==> src/rtl/muldiv_ctrl_if.sv <==
// rtl/muldiv_ctrl_if.sv - Request/result bundle between the control unit and muldiv_ctrl
interface muldiv_ctrl_if #(parameter int WIDTH = 32);
  logic             start;
  logic [1:0]       op;
  logic             abort;
  logic [WIDTH-1:0] SrcA;
  logic [WIDTH-1:0] SrcB;
  logic             busy;
  logic             done;
  logic             div_zero;
  logic [WIDTH-1:0] HI;
  logic [WIDTH-1:0] LO;

  modport master (output start, op, abort, SrcA, SrcB,
                  input  busy, done, div_zero, HI, LO);
  modport slave  (input  start, op, abort, SrcA, SrcB,
                  output busy, done, div_zero, HI, LO);
endinterface

==> src/rtl/muldiv_ctrl.sv <==
// rtl/muldiv_ctrl.sv - Multicycle shift-add multiply / restoring divide sequencer with HI/LO
// Optional MULDIV_EARLY_TERM_EN: multiply leaves RUN once the remaining multiplier bits are zero.
module muldiv_ctrl #(
  parameter int WIDTH = 32,
  parameter int CNT_W = 5
) (
  input  logic         clk,
  input  logic         reset,
  muldiv_ctrl_if.slave bus
);

  localparam logic [2:0] S_IDLE = 3'd0;
  localparam logic [2:0] S_PREP = 3'd1;
  localparam logic [2:0] S_RUN  = 3'd2;
  localparam logic [2:0] S_FIX  = 3'd3;
  localparam logic [2:0] S_DONE = 3'd4;

  logic [2:0]         state;
  logic [CNT_W-1:0]   cnt;
  logic [1:0]         op_q;
  logic [WIDTH-1:0]   a_q;
  logic [WIDTH-1:0]   b_q;
  logic [2*WIDTH-1:0] acc;
  logic               neg_res;
  logic               neg_dvd;
  logic               dz_q;
  logic [WIDTH-1:0]   hi_q;
  logic [WIDTH-1:0]   lo_q;

  logic               is_div;
  logic               is_signed;
  logic [WIDTH-1:0]   a_mag;
  logic [WIDTH-1:0]   b_mag;
  logic [WIDTH:0]     mul_sum;
  logic [2*WIDTH-1:0] mul_next;
  logic [WIDTH:0]     rem_sh;
  logic [WIDTH-1:0]   rem_trial;
  logic [2*WIDTH-1:0] div_next;
  logic [2*WIDTH-1:0] prod_fix;
  logic [WIDTH-1:0]   hi_fix;
  logic [WIDTH-1:0]   lo_fix;

  assign is_div    = op_q[1];
  assign is_signed = ~op_q[0];

  always_comb begin
    a_mag    = (is_signed && a_q[WIDTH-1]) ? -a_q : a_q;
    b_mag    = (is_signed && b_q[WIDTH-1]) ? -b_q : b_q;

    // Multiply: b_q is the shifting multiplier, acc collects the product from the top down.
    mul_sum  = {1'b0, acc[2*WIDTH-1:WIDTH]} + ({1'b0, a_q} & {(WIDTH+1){b_q[0]}});
    mul_next = {mul_sum, acc[WIDTH-1:1]};

    // Divide: acc = {rem, quot}; rem_sh carries the extra bit shifted out of rem.
    rem_sh    = acc[2*WIDTH-1:WIDTH-1];
    rem_trial = rem_sh[WIDTH-1:0] - b_q;
    if (rem_sh >= {1'b0, b_q})
      div_next = {rem_trial, acc[WIDTH-2:0], 1'b1};
    else
      div_next = {rem_sh[WIDTH-1:0], acc[WIDTH-2:0], 1'b0};

    prod_fix = neg_res ? -acc : acc;
    if (is_div) begin
      hi_fix = neg_dvd ? -acc[2*WIDTH-1:WIDTH] : acc[2*WIDTH-1:WIDTH];
      lo_fix = neg_res ? -acc[WIDTH-1:0] : acc[WIDTH-1:0];
    end else begin
      hi_fix = prod_fix[2*WIDTH-1:WIDTH];
      lo_fix = prod_fix[WIDTH-1:0];
    end
  end

`ifdef MULDIV_EARLY_TERM_EN
  logic [CNT_W:0] sh_amt;
  assign sh_amt = {1'b0, cnt} + (CNT_W+1)'(1);
`endif

  always_ff @(posedge clk or negedge reset) begin
    if (!reset) begin
      state   <= S_IDLE;
      cnt     <= '0;
      op_q    <= '0;
      a_q     <= '0;
      b_q     <= '0;
      acc     <= '0;
      neg_res <= 1'b0;
      neg_dvd <= 1'b0;
      dz_q    <= 1'b0;
      hi_q    <= '0;
      lo_q    <= '0;
    end else if (bus.abort) begin
      // Abort also blocks a start sampled in IDLE.
      state <= S_IDLE;
    end else begin
      case (state)
        S_IDLE, S_DONE: begin
          if (bus.start) begin
            state <= S_PREP;
            op_q  <= bus.op;
            a_q   <= bus.SrcA;
            b_q   <= bus.SrcB;
            dz_q  <= 1'b0;
          end else begin
            state <= S_IDLE;
          end
        end
        S_PREP: begin
          a_q     <= a_mag;
          b_q     <= b_mag;
          neg_res <= is_signed & (a_q[WIDTH-1] ^ b_q[WIDTH-1]);
          neg_dvd <= is_signed & a_q[WIDTH-1];
          cnt     <= CNT_W'(WIDTH-1);
          acc     <= is_div ? {{WIDTH{1'b0}}, a_mag} : '0;
          // Divide-by-zero passes through FIX without writing so DONE lands two edges after accept.
          if (is_div && (b_q == '0)) begin
            dz_q  <= 1'b1;
            state <= S_FIX;
          end else begin
            state <= S_RUN;
          end
        end
        S_RUN: begin
          cnt <= cnt - CNT_W'(1);
          if (is_div) begin
            acc <= div_next;
          end else begin
            acc <= mul_next;
            b_q <= b_q >> 1;
          end
          if (cnt == '0)
            state <= S_FIX;
`ifdef MULDIV_EARLY_TERM_EN
          if (!is_div && (b_q == '0)) begin
            acc   <= acc >> sh_amt;
            state <= S_FIX;
          end
`endif
        end
        S_FIX: begin
          if (!dz_q) begin
            hi_q <= hi_fix;
            lo_q <= lo_fix;
          end
          state <= S_DONE;
        end
        default: state <= S_IDLE;
      endcase
    end
  end

  assign bus.busy     = (state == S_PREP) || (state == S_RUN) || (state == S_FIX);
  assign bus.done     = (state == S_DONE);
  assign bus.div_zero = (state == S_DONE) && dz_q;
  assign bus.HI       = hi_q;
  assign bus.LO       = lo_q;

endmodule

==> src/flat_wrapper.sv <==
// flat-port wrapper written by rule: the top's interface ports become plain ports
module muldiv_ctrl_flat 
#(
  parameter int WIDTH = 32,
  parameter int CNT_W = 5
)
  (clk, reset, bus_start, bus_op, bus_abort, bus_SrcA, bus_SrcB, bus_busy, bus_done, bus_div_zero, bus_HI, bus_LO);
  muldiv_ctrl_if #(.WIDTH(WIDTH)) bus_i ();
  input  logic clk;
  input  logic reset;
  input wire logic [$bits(bus_i.start)-1:0] bus_start;
  input wire logic [$bits(bus_i.op)-1:0] bus_op;
  input wire logic [$bits(bus_i.abort)-1:0] bus_abort;
  input wire logic [$bits(bus_i.SrcA)-1:0] bus_SrcA;
  input wire logic [$bits(bus_i.SrcB)-1:0] bus_SrcB;
  output wire logic [$bits(bus_i.busy)-1:0] bus_busy;
  output wire logic [$bits(bus_i.done)-1:0] bus_done;
  output wire logic [$bits(bus_i.div_zero)-1:0] bus_div_zero;
  output wire logic [$bits(bus_i.HI)-1:0] bus_HI;
  output wire logic [$bits(bus_i.LO)-1:0] bus_LO;
  assign bus_i.start = bus_start;
  assign bus_i.op = bus_op;
  assign bus_i.abort = bus_abort;
  assign bus_i.SrcA = bus_SrcA;
  assign bus_i.SrcB = bus_SrcB;
  assign bus_busy = bus_i.busy;
  assign bus_done = bus_i.done;
  assign bus_div_zero = bus_i.div_zero;
  assign bus_HI = bus_i.HI;
  assign bus_LO = bus_i.LO;
  muldiv_ctrl #(.WIDTH(WIDTH), .CNT_W(CNT_W)) u_core (.clk(clk), .reset(reset), .bus(bus_i));
endmodule
==> config.mk <==
export PLATFORM = ihp-sg13g2
export DESIGN_NAME = muldiv_ctrl_flat
export DESIGN_NICKNAME = d
export VERILOG_FILES = /design/src/rtl/muldiv_ctrl_if.sv /design/src/rtl/muldiv_ctrl.sv /design/src/flat_wrapper.sv
export SDC_FILE = /design/constraint.sdc
export NUM_CORES = 1
export LEC_CHECK = 0
export BUFFER_PORTS_ARGS = -buffer_cell sg13g2_buf_2
export CAP_MARGIN = 10
export CORE_MARGIN = 24
export CORE_UTILIZATION = 65
export DETAILED_ROUTE_END_ITERATION = 6
export HOLD_SLACK_MARGIN = 0.12
export PLACE_DENSITY_LB_ADDON = 0.08
export SLEW_MARGIN = 20
export SYNTH_ARGS = -nofsm -noshare
export SYNTH_HDL_FRONTEND = slang
export SYNTH_SLANG_ARGS = --single-unit
==> constraint.sdc <==
create_clock -name clk -period 4.6 [get_ports clk]
set_clock_uncertainty 0.05 [all_clocks]
set_input_delay 1.15 -clock clk [delete_from_list [all_inputs] [get_ports clk]]
set_output_delay 1.15 -clock clk [all_outputs]
set_load 0.02 [all_outputs]
==> ihp-sg13g2_excerpts/config.mk <==
# Excerpt of ihp-sg13g2/config.mk
# The design's config.mk overrides what is set with ?=.
export DONT_USE_CELLS += \
sg13g2_lgcp_1 \
sg13g2_sighold \
sg13g2_slgcp_1 \
sg13g2_dfrbp_2
export MIN_ROUTING_LAYER    ?= Metal2
export MAX_ROUTING_LAYER    ?= Metal5
==> ihp-sg13g2_excerpts/tech.lef <==
# Excerpt of ihp-sg13g2/lef/sg13g2_tech.lef
LAYER Metal2
  TYPE ROUTING ;
  DIRECTION VERTICAL ;
  PITCH 0.48 ;
  WIDTH 0.20 ;
END Metal2
LAYER Metal3
  TYPE ROUTING ;
  DIRECTION HORIZONTAL ;
  PITCH 0.42 ;
  WIDTH 0.20 ;
END Metal3
LAYER Metal4
  TYPE ROUTING ;
  DIRECTION VERTICAL ;
  PITCH 0.48 ;
  WIDTH 0.20 ;
END Metal4
LAYER Metal5
  TYPE ROUTING ;
  DIRECTION HORIZONTAL ;
  PITCH 0.42 ;
  WIDTH 0.20 ;
END Metal5
# Excerpt of ihp-sg13g2/lef/sg13g2_stdcell.lef
SITE CoreSite
  CLASS CORE ;
  SIZE 0.48 BY 3.78 ;
END CoreSite
==> ihp-sg13g2_excerpts/setRC.tcl <==
# Excerpt of ihp-sg13g2/setRC.tcl
# kohm/um and pF/um, for estimates until the routed wires are extracted.
set_layer_rc -layer Metal2 -resistance 2.53519E-03 -capacitance 1.69121E-04
set_layer_rc -layer Metal3 -resistance 1.54329E-03 -capacitance 1.82832E-04
set_layer_rc -layer Metal4 -resistance 6.31424E-04 -capacitance 1.66454E-04
set_layer_rc -layer Metal5 -resistance 6.84051E-04 -capacitance 8.57431E-05
set_wire_rc -signal -resistance 2.07259E-03 -capacitance 1.73072E-04
set_wire_rc -clock -resistance 2.48603E-03 -capacitance 1.44812E-04
==> ihp-sg13g2_excerpts/cells.lib <==
/* An excerpt, not the whole library; the values are those that the flow read. Cells: for some kinds
   of gate, the type with the most total area after synthesis of run 1. Some cells of the worst
   setup path after synthesis of run 1 are included. Some of that path's arcs have their delay
   table, in full. Further tables are examples, with their first few index points only. Everything
   else is left out. */
/* ihp-sg13g2/lib/sg13g2_stdcell_typ_1p20V_25C.lib */
library (sg13g2_stdcell_typ_1p20V_25C) {
  delay_model : table_lookup;
  capacitive_load_unit (1,pf);
  leakage_power_unit : "1pW";
  time_unit : "1ns";
  voltage_unit : "1V";
  input_threshold_pct_fall : 50;
  input_threshold_pct_rise : 50;
  nom_temperature : 25;
  nom_voltage : 1.2;
  output_threshold_pct_fall : 50;
  output_threshold_pct_rise : 50;
  slew_lower_threshold_pct_fall : 20;
  slew_lower_threshold_pct_rise : 20;
  slew_upper_threshold_pct_fall : 80;
  slew_upper_threshold_pct_rise : 80;
  operating_conditions (sg13g2_stdcell_typ_1p20V_25C) {
    process : 1;
    temperature : 25;
    voltage : 1.2;
  }
  lu_table_template (TIMING_DELAY_7x7ds1) {
    variable_1 : input_net_transition;
    variable_2 : total_output_net_capacitance;
  }
  power_lut_template (passive_POWER_7x1ds1) {
    variable_1 : input_transition_time;
  }
  cell (sg13g2_dfrbpq_1) {
    area : 48.9888;
    cell_leakage_power : 510.516;
    pin (Q) {
      direction : "output";
      function : "IQ";
    }
    pin (CLK) {
      direction : "input";
      capacitance : 0.00276968;
      internal_power () {
        rise_power (passive_POWER_7x1ds1) {
          index_1 ("0.0186, 0.0966, 0.174");
          values ( \
            "0.0110468, 0.0106605, 0.0106869" \
          );
        }
      }
    }
    pin (D) {
      direction : "input";
      capacitance : 0.00141962;
    }
    pin (RESET_B) {
      direction : "input";
      capacitance : 0.00508666;
    }
    ff (IQ,IQN) {
      clear : "RESET_B'";
      clocked_on : "CLK";
      next_state : "D";
    }
  }
  cell (sg13g2_nand3_1) {
    area : 9.072;
    pin (Y) {
      direction : "output";
      function : "!(A*B*C)";
      timing () {
        related_pin : "B";
        timing_sense : negative_unate;
        timing_type : combinational;
        cell_rise (TIMING_DELAY_7x7ds1) {
          index_1 ("0.0186, 0.0966, 0.174, 0.3294, 0.6408, 1.263, 2.5074");
          index_2 ("0.001, 0.0234, 0.039, 0.0648, 0.108, 0.18, 0.3");
          values ( \
            "0.0295372, 0.0930953, 0.136422, 0.208544, 0.327595, 0.527243, 0.85908", \
            "0.057047, 0.136423, 0.18092, 0.252667, 0.372284, 0.571684, 0.903882", \
            "0.0721303, 0.171405, 0.220565, 0.294749, 0.414805, 0.614123, 0.946171", \
            "0.0919035, 0.226326, 0.287454, 0.373062, 0.500542, 0.702267, 1.03455", \
            "0.116275, 0.306293, 0.388494, 0.499949, 0.652717, 0.873069, 1.21365", \
            "0.142293, 0.409546, 0.527117, 0.676919, 0.880621, 1.15463, 1.53984", \
            "0.164137, 0.535143, 0.703779, 0.922972, 1.20536, 1.57533, 2.06682" \
          );
        }
      }
    }
    pin (A) {
      direction : "input";
      capacitance : 0.00287977;
    }
    pin (B) {
      direction : "input";
      capacitance : 0.00300949;
    }
    pin (C) {
      direction : "input";
      capacitance : 0.00297917;
    }
  }
  cell (sg13g2_o21ai_1) {
    area : 9.072;
    cell_leakage_power : 126.64;
    pin (Y) {
      direction : "output";
      function : "!((A1+A2)*B1)";
      timing () {
        related_pin : "A1";
        timing_sense : negative_unate;
        timing_type : combinational;
        cell_fall (TIMING_DELAY_7x7ds1) {
          index_1 ("0.0186, 0.0966, 0.174, 0.3294, 0.6408, 1.263, 2.5074");
          index_2 ("0.001, 0.0234, 0.039, 0.0648, 0.108, 0.18, 0.3");
          values ( \
            "0.0463427, 0.141384, 0.206096, 0.312835, 0.491527, 0.788969, 1.28459", \
            "0.0732122, 0.176555, 0.241735, 0.348663, 0.527427, 0.824863, 1.32033", \
            "0.089886, 0.206298, 0.274053, 0.382101, 0.560917, 0.858647, 1.35448", \
            "0.11147, 0.254549, 0.329951, 0.444608, 0.626838, 0.925009, 1.42063", \
            "0.137592, 0.328458, 0.419869, 0.550991, 0.749079, 1.05726, 1.55546", \
            "0.166737, 0.433131, 0.552685, 0.716619, 0.949946, 1.29328, 1.81636", \
            "0.199399, 0.565233, 0.732938, 0.954609, 1.25187, 1.66783, 2.264" \
          );
        }
      }
    }
    pin (A1) {
      direction : "input";
      capacitance : 0.00337155;
    }
    pin (A2) {
      direction : "input";
      capacitance : 0.0033406;
    }
    pin (B1) {
      direction : "input";
      capacitance : 0.00320963;
    }
  }
  cell (sg13g2_xnor2_1) {
    area : 14.5152;
    cell_leakage_power : 194.767;
    pin (Y) {
      direction : "output";
      function : "!(A^B)";
    }
    pin (A) {
      direction : "input";
      capacitance : 0.00562179;
    }
    pin (B) {
      direction : "input";
      capacitance : 0.00508831;
    }
  }
}
The excerpt's cells in the synthesized netlist of run 1 --
Cells by type:
- dfrbpq_1 | count 205, total area 10042.7 um^2
- o21ai_1 | count 388, total area 3519.9 um^2
- xnor2_1 | count 158, total area 2293.4 um^2
- nand3_1 | count 50, total area 453.6 um^2
- other types (29) | count 1577, total area 14267.2 um^2
- all cells | count 2378, total area 30576.8 um^2

Slew, load and delay along the worst setup path after synthesis of run 1 --
No wires, ideal clock.
Start of the path: path type register -> register, clock arrival at the launching flip-flop 0.0000 ns
Arc by arc:
- dfrbpq_1 | timing arc CLK -> Q, edge in and out rise -> fall, slew at the input 0.0000 ns, output load 0.0022 pF, cell delay 0.1483 ns, arrival at the output 0.1483 ns
- buf_1 | timing arc A -> X, edge in and out fall -> fall, slew at the input 0.0180 ns, output load 0.0086 pF, cell delay 0.0710 ns, arrival at the output 0.2194 ns
- buf_2 | timing arc A -> X, edge in and out fall -> fall, slew at the input 0.0363 ns, output load 0.0382 pF, cell delay 0.1196 ns, arrival at the output 0.3390 ns
- nor2_1 | timing arc A -> Y, edge in and out fall -> rise, slew at the input 0.0698 ns, output load 0.0029 pF, cell delay 0.0692 ns, arrival at the output 0.4082 ns
- a221oi_1 | timing arc C1 -> Y, edge in and out rise -> fall, slew at the input 0.0521 ns, output load 0.0084 pF, cell delay 0.0558 ns, arrival at the output 0.4640 ns
- o21ai_1 | timing arc A1 -> Y, edge in and out fall -> rise, slew at the input 0.1018 ns, output load 0.0027 pF, cell delay 0.1086 ns, arrival at the output 0.5726 ns
- buf_2 | timing arc A -> X, edge in and out rise -> rise, slew at the input 0.0698 ns, output load 0.0163 pF, cell delay 0.1042 ns, arrival at the output 0.6768 ns
- a221oi_1 | timing arc B1 -> Y, edge in and out rise -> fall, slew at the input 0.0463 ns, output load 0.0022 pF, cell delay 0.0624 ns, arrival at the output 0.7392 ns
- buf_1 | timing arc A -> X, edge in and out fall -> fall, slew at the input 0.0666 ns, output load 0.0117 pF, cell delay 0.0997 ns, arrival at the output 0.8389 ns
- nor4_1 | timing arc A -> Y, edge in and out fall -> rise, slew at the input 0.0467 ns, output load 0.0069 pF, cell delay 0.1956 ns, arrival at the output 1.0346 ns
- o21ai_1 | timing arc A1 -> Y, edge in and out rise -> fall, slew at the input 0.1798 ns, output load 0.0026 pF, cell delay 0.0990 ns, arrival at the output 1.1335 ns
- buf_2 | timing arc A -> X, edge in and out fall -> fall, slew at the input 0.0541 ns, output load 0.0148 pF, cell delay 0.0963 ns, arrival at the output 1.2298 ns
- a221oi_1 | timing arc A1 -> Y, edge in and out fall -> rise, slew at the input 0.0367 ns, output load 0.0027 pF, cell delay 0.1283 ns, arrival at the output 1.3581 ns
- buf_2 | timing arc A -> X, edge in and out rise -> rise, slew at the input 0.1075 ns, output load 0.0123 pF, cell delay 0.1146 ns, arrival at the output 1.4727 ns
- a21oi_1 | timing arc A2 -> Y, edge in and out rise -> fall, slew at the input 0.0403 ns, output load 0.0089 pF, cell delay 0.0858 ns, arrival at the output 1.5584 ns
- o21ai_1 | timing arc A1 -> Y, edge in and out fall -> rise, slew at the input 0.0794 ns, output load 0.0027 pF, cell delay 0.1009 ns, arrival at the output 1.6594 ns
- buf_2 | timing arc A -> X, edge in and out rise -> rise, slew at the input 0.0679 ns, output load 0.0148 pF, cell delay 0.1011 ns, arrival at the output 1.7604 ns
- a21oi_1 | timing arc A2 -> Y, edge in and out rise -> fall, slew at the input 0.0435 ns, output load 0.0025 pF, cell delay 0.0593 ns, arrival at the output 1.8197 ns
- or4_1 | timing arc B -> X, edge in and out fall -> fall, slew at the input 0.0516 ns, output load 0.0022 pF, cell delay 0.1974 ns, arrival at the output 2.0170 ns
- buf_1 | timing arc A -> X, edge in and out fall -> fall, slew at the input 0.0397 ns, output load 0.0083 pF, cell delay 0.0797 ns, arrival at the output 2.0967 ns
- or4_1 | timing arc C -> X, edge in and out fall -> fall, slew at the input 0.0362 ns, output load 0.0029 pF, cell delay 0.1794 ns, arrival at the output 2.2762 ns
- nand3_1 | timing arc B -> Y, edge in and out fall -> rise, slew at the input 0.0419 ns, output load 0.0014 pF, cell delay 0.0390 ns, arrival at the output 2.3152 ns
End of the path: data arrival time 2.3152 ns, data required time 4.4294 ns, setup slack 2.1143 ns

==> results.txt, run 1 <==
crit share post-route: 72.4%
DRC: 0
max-fanout violation count: 0
gr busiest metal: Metal2
Syn Area/Cell: 12.9 sq um
FF/Latch Area: 0.0100 sq mm
grt Metal4 use: 1.15%
Overall Power: 8390 uW
Sw Ratio: 35.4%
total length of routed wires: 70300 um
number of detailed-route iterations in the first pass: 5
share of layout cells above drive strength 1: 7.49%
type of element capturing the critical path: register
mux cell area share after synthesis: 1.01%
post-synthesis compound-gate area fraction: 23.7%
P&R area growth vs syn: 6.58%
nets: 2551
die area: 0.0702 sq mm
remaining antenna violation count: 0
I/O pins: 137
Initial Util: 66.7%
XOR/XNOR Fraction of Synth Area: 9.54%
gp weighted congestion: 0.520
hold crit path type: reg2reg
Net Sw Power: 2970 uW
Final Hold Vio Count: 0
WL per Instance: 28.3 um
Skew-Pair Late Insertion Delay: 0.32 ns
gr ovfl total: 0
commonest non-fill, non-tap cell in the layout: o21ai_1
Pint: 5420 uW
Clk network pwr share: 18.0%
Simple-Gate Fraction of Synth Area: 23.1%
largest net degree at the start of global routing: 9
Antenna Cells: 0
Mapped Cells: 2378
first-pass GRT wire length: 109000 um
minimum clock period: 3.33 ns
total setup buffers inserted after CTS: 0
Total GRT Usage: 12.9%
H-Tree Level Count: 2
worst-path fanout max: 8
Most used DFF post-synth: dfrbpq_1
setup_tns: 0 ns
Yosys warning total: 1
final core area utilization: 71.1%
Synth area leader: dfrbpq_1
Vias: 17300
PwrDens: 257 mW/mm^2
Slew HR: 76.2%
CTS Hold Bufs: 0
Fillers: 2344
PortBufs: 136
initial antenna violation count: 0
Max Clk Rate: 300 MHz
Tapcells: 0
RSZ-0062 raised after global routing: no
deepest clock path buffer count: 3
Worst-Margin Slew: 0.598 ns
register clock-pin slew on the reported worst setup and hold paths: 0.03 ns
hpwl dp: 56700 um
Metal2 Usage GRT: 30.6%
sequential-to-total area share from yosys stat: 32.8%
die height: 265 um
outcome: complete, no violations
CP max stage cell: o21ai_1
Flop pwr share: 43.3%
vias in the first global route: 16300
combinational share of power: 38.7%
cts repair resizes: 0
core area: 0.0458 sq mm
Max rail drop VDD: 5.60 mV
Final setup viols: 0
Synth cell types: 33
total CTS buffers: 31
Mapped Area: 0.0306 sq mm
Core Rows: 56
Worst Path Arrival: 3.46 ns
Vias/cell: 6.97
Chip Width: 265 um
CTS tree: done
Worst Setup Start Kind: register
share of the synthesized area in the top cell type: 32.8%
critical path type: reg2reg
largest cells by area after synthesis: dfrbpq_1, o21ai_1, xnor2_1
worst path required time: 4.74 ns
DRT iter0 DRCs: 1363
synthesized net count: 2448
main combinational cell family by area after synthesis: compound AO/OA/AOI/OAI gates
multi-input gate area in the final layout: 0.0175 sq mm
synthesized flop and latch total: 205
Lkg Pwr: 0.988 uW
Root Buffer: buf_8
most frequent cells in the layout: o21ai_1, nand2_1, buf_1
Clock Sinks: 205
GR Layer Usage Metal3: 20.9%
fin. max-slew vios: 0
crit-path max cell delay: 0.33 ns
MaxCap Viol Count: 0
cells along the critical path: nor4_2, nand4_1, nor4_2, nand4_1, nor4_2, nand4_1, o21ai_1, buf_1, nand4_1, nor4_2, a21oi_1, xnor2_1, o21ai_1
## cells in the mapped netlist, types with 45 or more instances
library cell and count:
a22oi_1 82, nor3_1 90, o21ai_1 388, dfrbpq_1 205, nand3_1 50, inv_1 102
nand2_1 251, a21oi_1 134, and2_1 45, nor2_1 167, xnor2_1 158, a221oi_1 75
buf_1 273
## critical path: cells and delay by family (launching register included)
kind                      cells  cell delay, ns
buffers and inverters         1            0.25
and+or+nand+nor               8            1.96
AOI/OAI and AO/OA             3            0.57
DFF                           1            0.24
xor gates and xnor gates      1            0.14
## area by class of cell
cell class	count	share of cell area, %
Multi-Input combinational cell	1754	53.8
Sequential cell	205	30.8
Timing Repair Buffer	386	9.37
Clock buffer	34	4.33
Inverter	103	1.73
## flip-flops by register name, summed over array words and instances, names as in the netlist
name	cells
u_core.acc	64
u_core.a_q	32
u_core.b_q	32
u_core.bus.HI	32
u_core.bus.LO	32
u_core.cnt	5
u_core.state	3
u_core.op_q	2
u_core.dz_q	1
u_core.neg_dvd	1
u_core.neg_res	1
## cell families after synthesis
group                     after synthesis
AOI/OAI and AO/OA                     720
and+or+nand+nor                       816
buffers and inverters                 419
DFF                                   205
xor gates and xnor gates              201
muxes                                  17
## stage by stage
step | cells | cell area (sq um) | setup WS (ns) | hold WS [ns]
CTS | 2482 | 32600 | 1.30 | 0.233
floorplan | 2378 | 30600 | 2.11 | 0.222
finish | 2482 | 32600 | 1.27 | 0.228
global route | 2482 | 32600 | 0.973 | 0.243
global placement | 2448 | 31200 | 1.42 | 0.221
detailed placement | 2448 | 31200 | 1.33 | 0.225
## layer usage
metal,up-vias,routed length [um]
Metal1,8483,-
Metal4,10,5440
Metal5,-,21
Metal3,853,32000
Metal2,7943,32800
## power groups by stage
stage               Sequential [uW]  Clock (uW)  Combinational (uW)
finish                         3640        1510                3250
global route                   3700        1580                3580
CTS                            3630        1510                3210
detailed placement             3650           0                3190
global placement               3630           0                3120
floorplan                      3460           0                2540
## path summary, 6_finish.rpt
| check | from | endpoint | slack (ns) | cells past startpoint |
|---|---|---|---|---|
| setup / recovery | u_core.acc[1] | u_core.bus.HI[15] | 1.27 | 13 |
| hold / removal | u_core.bus.LO[7] | u_core.bus.LO[7] | 0.23 | 2 |
| setup reg to reg | u_core.acc[1] | u_core.bus.HI[15] | 1.27 | 13 |
| hold reg to reg | u_core.bus.LO[7] | u_core.bus.LO[7] | 0.23 | 2 |
| max in group asynchronous | reset | u_core.bus.HI[11] | 2.37 | 6 |
| min in group asynchronous | reset | u_core.b_q[16] | 1.07 | 1 |
Note: power is estimated with default switching activity, not from simulation.
==> inputs of run 2 (changes only) <==
--- a/config.mk
+++ b/config.mk
@@ -8,7 +8,7 @@
 export BUFFER_PORTS_ARGS = -buffer_cell sg13g2_buf_2
 export CAP_MARGIN = 10
 export CORE_MARGIN = 24
-export CORE_UTILIZATION = 65
+export CORE_UTILIZATION = 62
 export DETAILED_ROUTE_END_ITERATION = 6
 export HOLD_SLACK_MARGIN = 0.12
 export PLACE_DENSITY_LB_ADDON = 0.08
==> constraint.sdc (replaced) <==
create_clock -name clk -period 3.1 [get_ports clk]
set_clock_uncertainty 0.05 [all_clocks]
set_input_delay 0.775 -clock clk [delete_from_list [all_inputs] [get_ports clk]]
set_output_delay 0.775 -clock clk [all_outputs]
set_load 0.02 [all_outputs]
==> results.txt, run 2 (same netlist as run 1, synthesis figures left out) <==
outcome: complete, no violations (unchanged)
crit share post-route: 93.0% (was 72.4%)
Worst R2R Path Depth: 16 (was 13)
Core Rows: 58 (was 56)
Final setup viols: 0 (unchanged)
Skew-Pair Late Insertion Delay: 0.31 ns (was 0.32 ns)
Initial Util: 62.9% (was 66.7%)
commonest non-fill, non-tap cell in the layout: o21ai_1 (unchanged)
CTS Hold Bufs: 0 (unchanged)
fin. max-slew vios: 0 (unchanged)
Vias: 17400 (was 17300)
total CTS buffers: 31 (unchanged)
WL Metal3: 32000 um (about the same)
share of layout cells above drive strength 1: 7.89% (was 7.49%)
Chip Width: 270 um (was 265 um)
gp weighted congestion: 0.529 (was 0.520)
Clock Sinks: 205 (unchanged)
initial antenna violation count: 0 (unchanged)
Metal4 WL: 4490 um (was 5440 um)
vias in the first global route: 16400 (was 16300)
DRC: 0 (unchanged)
gr ovfl total: 0 (unchanged)
MaxCap Viol Count: 0 (unchanged)
worst r2r src: u_core.b_q[0] (was u_core.acc[1])
Metal2 Wirelength: 34100 um (was 32800 um)
Max Clk Rate: 347 MHz (was 300 MHz)
largest register by flop count: u_core.acc (unchanged)
number of detailed-route iterations in the first pass: 5 (unchanged)
largest net degree at the start of global routing: 9 (unchanged)
PortBufs: 136 (unchanged)
Final Hold Vio Count: 0 (unchanged)
Finished Cell Area: 0.0329 sq mm (was 0.0326 sq mm)
core area: 0.0486 sq mm (was 0.0458 sq mm)
placed instance area: 0.0314 sq mm (was 0.0312 sq mm)
RSZ-0062 raised after global routing: no (unchanged)
I/O pins: 137 (unchanged)
worst path required time: 3.24 ns (was 4.74 ns)
Slew HR: 75.9% (was 76.2%)
r2r setup slk: 0.22 ns (was 1.27 ns)
Min Hold Slack: 0.227 ns (was 0.228 ns)
Lkg Pwr: 1.15 uW (was 0.988 uW)
total length of routed wires: 70800 um (was 70300 um)
CTS tree: done (unchanged)
P&R area growth vs syn: 7.67% (was 6.58%)
max-fanout violation count: 0 (unchanged)
Worst Path Arrival: 3.02 ns (was 3.46 ns)
type of element capturing the critical path: register (unchanged)
hpwl dp: 57200 um (was 56700 um)
remaining antenna violation count: 0 (unchanged)
die area: 0.0729 sq mm (was 0.0702 sq mm)
critical path type: reg2reg (unchanged)
DRT iter0 DRCs: 1279 (was 1363)
RR Endpoint: u_core.acc[61] (was u_core.bus.HI[15])
Worst-Margin Slew: 0.603 ns (was 0.598 ns)
minimum clock period: 2.88 ns (was 3.33 ns)
first-pass GRT wire length: 109000 um (about the same)
Total GRT Usage: 12.4% (was 12.9%)
worst-path fanout max: 8 (unchanged)
Antenna Cells: 0 (unchanged)
Worst Setup Start Kind: register (unchanged)
Vias/cell: 6.88 (was 6.97)
register clock-pin slew on the reported worst setup and hold paths: 0.03 ns (about the same)
die height: 270 um (was 265 um)
Root Buffer: buf_8 (unchanged)
Tapcells: 0 (unchanged)
H-Tree Level Count: 2 (unchanged)
Max rail drop VDD: 7.28 mV (was 5.60 mV)
most frequent cells in the layout: o21ai_1, buf_1, nand2_1 (was o21ai_1, nand2_1, buf_1)
deepest clock path buffer count: 3 (unchanged)
nets: 2591 (was 2551)
max reg flops: 64 (unchanged)
hold crit path type: reg2reg (unchanged)
PwrDens: 380 mW/mm^2 (was 257 mW/mm^2)
worst setup path end: u_core.acc[61] (was u_core.bus.HI[15])
setup_tns: 0 ns (unchanged)
Crit. Startpoint: u_core.b_q[0] (was u_core.acc[1])
WL per Instance: 28.1 um (was 28.3 um)
## run 2: changes by cell type in the layout (fill, tap and decap cells not counted), sizes merged
cell,previous run,this run
buf,420,460
## run 2: worst min-delay path by stage
| stage | slack [ns] | start | to | cells past startpoint |
|---|---|---|---|---|
| after global placement | 0.22 | u_core.bus.LO[8] | u_core.bus.LO[8] | 2 |
| final | 0.23 | u_core.bus.LO[19] | u_core.bus.LO[19] | 2 |
| after floorplan | 0.22 | u_core.cnt[4] | u_core.cnt[4] | 1 |
| after global routing | 0.24 | u_core.bus.LO[15] | u_core.bus.LO[15] | 2 |
| after CTS | 0.23 | u_core.bus.LO[13] | u_core.bus.LO[13] | 2 |
| after detailed placement | 0.23 | u_core.bus.LO[13] | u_core.bus.LO[13] | 2 |
## run 2: metal layers
| metal | part of all wire (%) | GRT usage [%] | vias to the layer above |
|---|---|---|---|
| Metal2 | 48 | 29.8 | 8024 |
| Metal1 | - | - | 8563 |
| Metal3 | 45 | 20.0 | 754 |
| Metal5 | 0.29 | 0.0851 | - |
| Metal4 | 6.3 | 0.556 | 22 |
## run 2: critical path, cell delays in order, from the launching register on
cell and delay [ns]:
dfrbpq_1 0.26, buf_1 0.19, buf_1 0.20, buf_1 0.20, nand2_1 0.09, xnor2_1 0.13, nor4_1 0.13, nand2b_1 0.07
a221oi_1 0.08, a21o_1 0.15, a221oi_1 0.20, a21oi_1 0.19, o21ai_1 0.21, a21oi_1 0.12, or4_1 0.25, or4_1 0.20
nand3_1 0.05
## run 2: power breakdown
group	switching, uW	total (uW)	internal, uW
clock network	797	2240	1450
registers	684	5430	4750
logic	2930	4830	1900
total	4410	12500	8090
## run 2: final cells by class
class                      instances  area (sq um)
fill                            2550         15700
timing repair buffer             426          3390
clock buffer                      34          1410
sequential                       205         10000
inverter                         103           562
multi-input combinational       1754         17500
## run 2: what timing repair did
| action | 4_1_cts | 5_1_grt |
|---|---|---|
| setup endpoints to repair | 2 | 17 |
| gates resized for setup | 0 | 1 |
| setup buffers | 2 | 8 |
| pin swaps | 1 | 6 |
## run 2: per-stage QoR
stage / utilization (%) / std cells / setup WS, ns / total power [uW]
global route: 67.7 / 2522 / 0.00760 / 13200
detailed placement: 64.7 / 2478 / 0.0128 / 10200
CTS: 67.6 / 2514 / 0.201 / 12400
floorplan: - / 2378 / 0.614 / 8900
global placement: 64.7 / 2478 / 0.164 / 10100
finish: 67.7 / 2522 / 0.217 / 12500
==> inputs of run 3 (changes only) <==
--- a/config.mk
+++ b/config.mk
@@ -8,7 +8,7 @@
 export BUFFER_PORTS_ARGS = -buffer_cell sg13g2_buf_2
 export CAP_MARGIN = 10
 export CORE_MARGIN = 24
-export CORE_UTILIZATION = 62
+export CORE_UTILIZATION = 65
 export DETAILED_ROUTE_END_ITERATION = 6
 export HOLD_SLACK_MARGIN = 0.12
 export PLACE_DENSITY_LB_ADDON = 0.08
==> constraint.sdc (replaced) <==
create_clock -name clk -period 3.6 [get_ports clk]
set_clock_uncertainty 0.05 [all_clocks]
set_input_delay 0.9 -clock clk [delete_from_list [all_inputs] [get_ports clk]]
set_output_delay 0.9 -clock clk [all_outputs]
set_load 0.02 [all_outputs]
==> results.txt, run 3 (same netlist as run 1, synthesis figures left out) <==
CTS Hold Bufs: 0 (unchanged)
PwrDens: 328 mW/mm^2 (was 380 mW/mm^2)
Vias: 17300 (was 17400)
register clock-pin slew on the reported worst setup and hold paths: 0.03 ns (about the same)
Flop pwr share: 43.5% (was 43.4%)
final std cells w/o fill: 2490 (was 2522)
Worst R2R Path Depth: 17 (was 16)
max-fanout violation count: 0 (unchanged)
Skew-Pair Late Insertion Delay: 0.31 ns (about the same)
Final setup viols: 0 (unchanged)
type of element capturing the critical path: register (unchanged)
worst setup path end: u_core.acc[61] (unchanged)
Fillers: 2305 (was 2550)
RSZ-0062 raised after global routing: no (unchanged)
DRT iter0 DRCs: 1521 (was 1279)
share of layout cells above drive strength 1: 7.63% (was 7.89%)
setup_tns: 0 ns (unchanged)
Vias/cell: 6.97 (was 6.88)
Hold Path Depth: 2 (unchanged)
Max rail drop VDD: 4.89 mV (was 7.28 mV)
Net Sw Power: 3790 uW (was 4410 uW)
combinational share of power: 38.6% (about the same)
Total GRT Usage: 12.9% (was 12.4%)
nets: 2559 (was 2591)
Tapcells: 0 (unchanged)
initial antenna violation count: 0 (unchanged)
Slew HR: 73.2% (was 75.9%)
vias in the first global route: 16300 (was 16400)
worst path required time: 3.74 ns (was 3.24 ns)
most frequent cells in the layout: o21ai_1, nand2_1, buf_1 (was o21ai_1, buf_1, nand2_1)
number of detailed-route iterations in the first pass: 5 (unchanged)
deepest clock path buffer count: 3 (unchanged)
cts repair resizes: 0 (unchanged)
remaining antenna violation count: 0 (unchanged)
core area: 0.0458 sq mm (was 0.0486 sq mm)
largest register by flop count: u_core.acc (unchanged)
Sw Ratio: 35.4% (was 35.3%)
minimum clock period: 3.22 ns (was 2.88 ns)
DRC: 0 (unchanged)
hold crit path type: reg2reg (unchanged)
die height: 265 um (was 270 um)
commonest non-fill, non-tap cell in the layout: o21ai_1 (unchanged)
P&R area growth vs syn: 6.81% (was 7.67%)
H-Tree Level Count: 2 (unchanged)
placed instance count: 2456 (was 2478)
critical path type: reg2reg (unchanged)
gp weighted congestion: 0.543 (was 0.529)
Pint: 6930 uW (was 8090 uW)
fin worst setup slack: 0.381 ns (was 0.217 ns)
Final Hold Vio Count: 0 (unchanged)
die area: 0.0702 sq mm (was 0.0729 sq mm)
total CTS buffers: 31 (unchanged)
total length of routed wires: 70600 um (was 70800 um)
r2r setup slk: 0.38 ns (was 0.22 ns)
largest net degree at the start of global routing: 9 (unchanged)
Initial Util: 66.7% (was 62.9%)
fin. max-slew vios: 0 (unchanged)
Chip Width: 265 um (was 270 um)
Root Buffer: buf_8 (unchanged)
Crit. Startpoint: u_core.b_q[0] (unchanged)
WL per Instance: 28.3 um (was 28.1 um)
Worst Setup Start Kind: register (unchanged)
Worst-Margin Slew: 0.672 ns (was 0.603 ns)
CTS tree: done (unchanged)
Lkg Pwr: 0.992 uW (was 1.15 uW)
max reg flops: 64 (unchanged)
RR Endpoint: u_core.acc[61] (unchanged)
worst-path fanout max: 8 (unchanged)
Clk network pwr share: 17.9% (about the same)
Clock Sinks: 205 (unchanged)
hpwl dp: 56800 um (was 57200 um)
DP Worst Slack: 0.462 ns (was 0.0128 ns)
Worst Path Arrival: 3.36 ns (was 3.02 ns)
crit share post-route: 89.4% (was 93.0%)
Max Clk Rate: 311 MHz (was 347 MHz)
worst r2r src: u_core.b_q[0] (unchanged)
outcome: complete, no violations (unchanged)
Antenna Cells: 0 (unchanged)
MaxCap Viol Count: 0 (unchanged)
PortBufs: 136 (unchanged)
Core Rows: 56 (was 58)
total setup buffers inserted after CTS: 0 (was 2)
first-pass GRT wire length: 109000 um (about the same)
I/O pins: 137 (unchanged)
gr ovfl total: 0 (unchanged)
[run 3: changes by cell type in the layout (fill, tap and decap cells not counted), sizes merged]
cell / previous run / this run
buf: 460 / 428
[run 3: worst min-delay path by stage]
stage / from / to / slack, ns
finish: u_core.bus.LO[3] / u_core.bus.LO[3] / 0.23
CTS: u_core.bus.LO[3] / u_core.bus.LO[3] / 0.23
detailed placement: u_core.bus.LO[3] / u_core.bus.LO[3] / 0.23
floorplan: u_core.cnt[4] / u_core.cnt[4] / 0.22
global route: u_core.bus.LO[24] / u_core.bus.LO[24] / 0.24
global placement: u_core.bus.LO[11] / u_core.bus.LO[11] / 0.22
[run 3: worst max-delay path: stages (launching register included)]
cell and delay (ns):
dfrbpq_1 0.24, buf_1 0.15, buf_1 0.18, buf_2 0.15, buf_1 0.16, nand2_1 0.13
xnor2_1 0.13, or3_1 0.14, or2_1 0.10, a221oi_1 0.09, or4_1 0.26, a221oi_1 0.40
a21oi_1 0.16, o21ai_1 0.15, a21oi_1 0.12, or4_1 0.24, or4_1 0.19, nand3_1 0.04
[run 3: layout make-up]
| cell class | count | area, sq um | area share, % |
|---|---|---|---|
| Timing Repair Buffer | 394 | 3120 | 9.57 |
| Inverter | 103 | 562 | 1.72 |
| Sequential cell | 205 | 10000 | 30.7 |
| Multi-Input combinational cell | 1754 | 17500 | 53.6 |
| Clock buffer | 34 | 1410 | 4.32 |
[run 3: layer usage]
layer | up-vias | wire length [um] | global-route usage [%]
Metal4 | 29 | 5010 | 0.526
Metal3 | 847 | 31900 | 20.8
Metal2 | 7969 | 33300 | 31.3
Metal5 | - | 281 | 0.133
Metal1 | 8504 | - | -
[run 3: power groups by stage]
stage | registers (uW) | clock network [uW] | logic, uW
floorplan | 4420 | 0 | 3250
global placement | 4650 | 0 | 3960
detailed placement | 4670 | 0 | 4050
CTS | 4650 | 1930 | 4080
global route | 4740 | 2010 | 4550
finish | 4660 | 1920 | 4140
[run 3: per-stage QoR]
| stage | area, sq um | util [%] | power [uW] | hold WS (ns) |
|---|---|---|---|---|
| after floorplan | 30600 | - | 7660 | 0.222 |
| after global placement | 31300 | 68.2 | 8600 | 0.221 |
| after detailed placement | 31300 | 68.2 | 8720 | 0.226 |
| after CTS | 32700 | 71.3 | 10700 | 0.233 |
| after global routing | 32700 | 71.3 | 11300 | 0.243 |
| final | 32700 | 71.3 | 10700 | 0.228 |
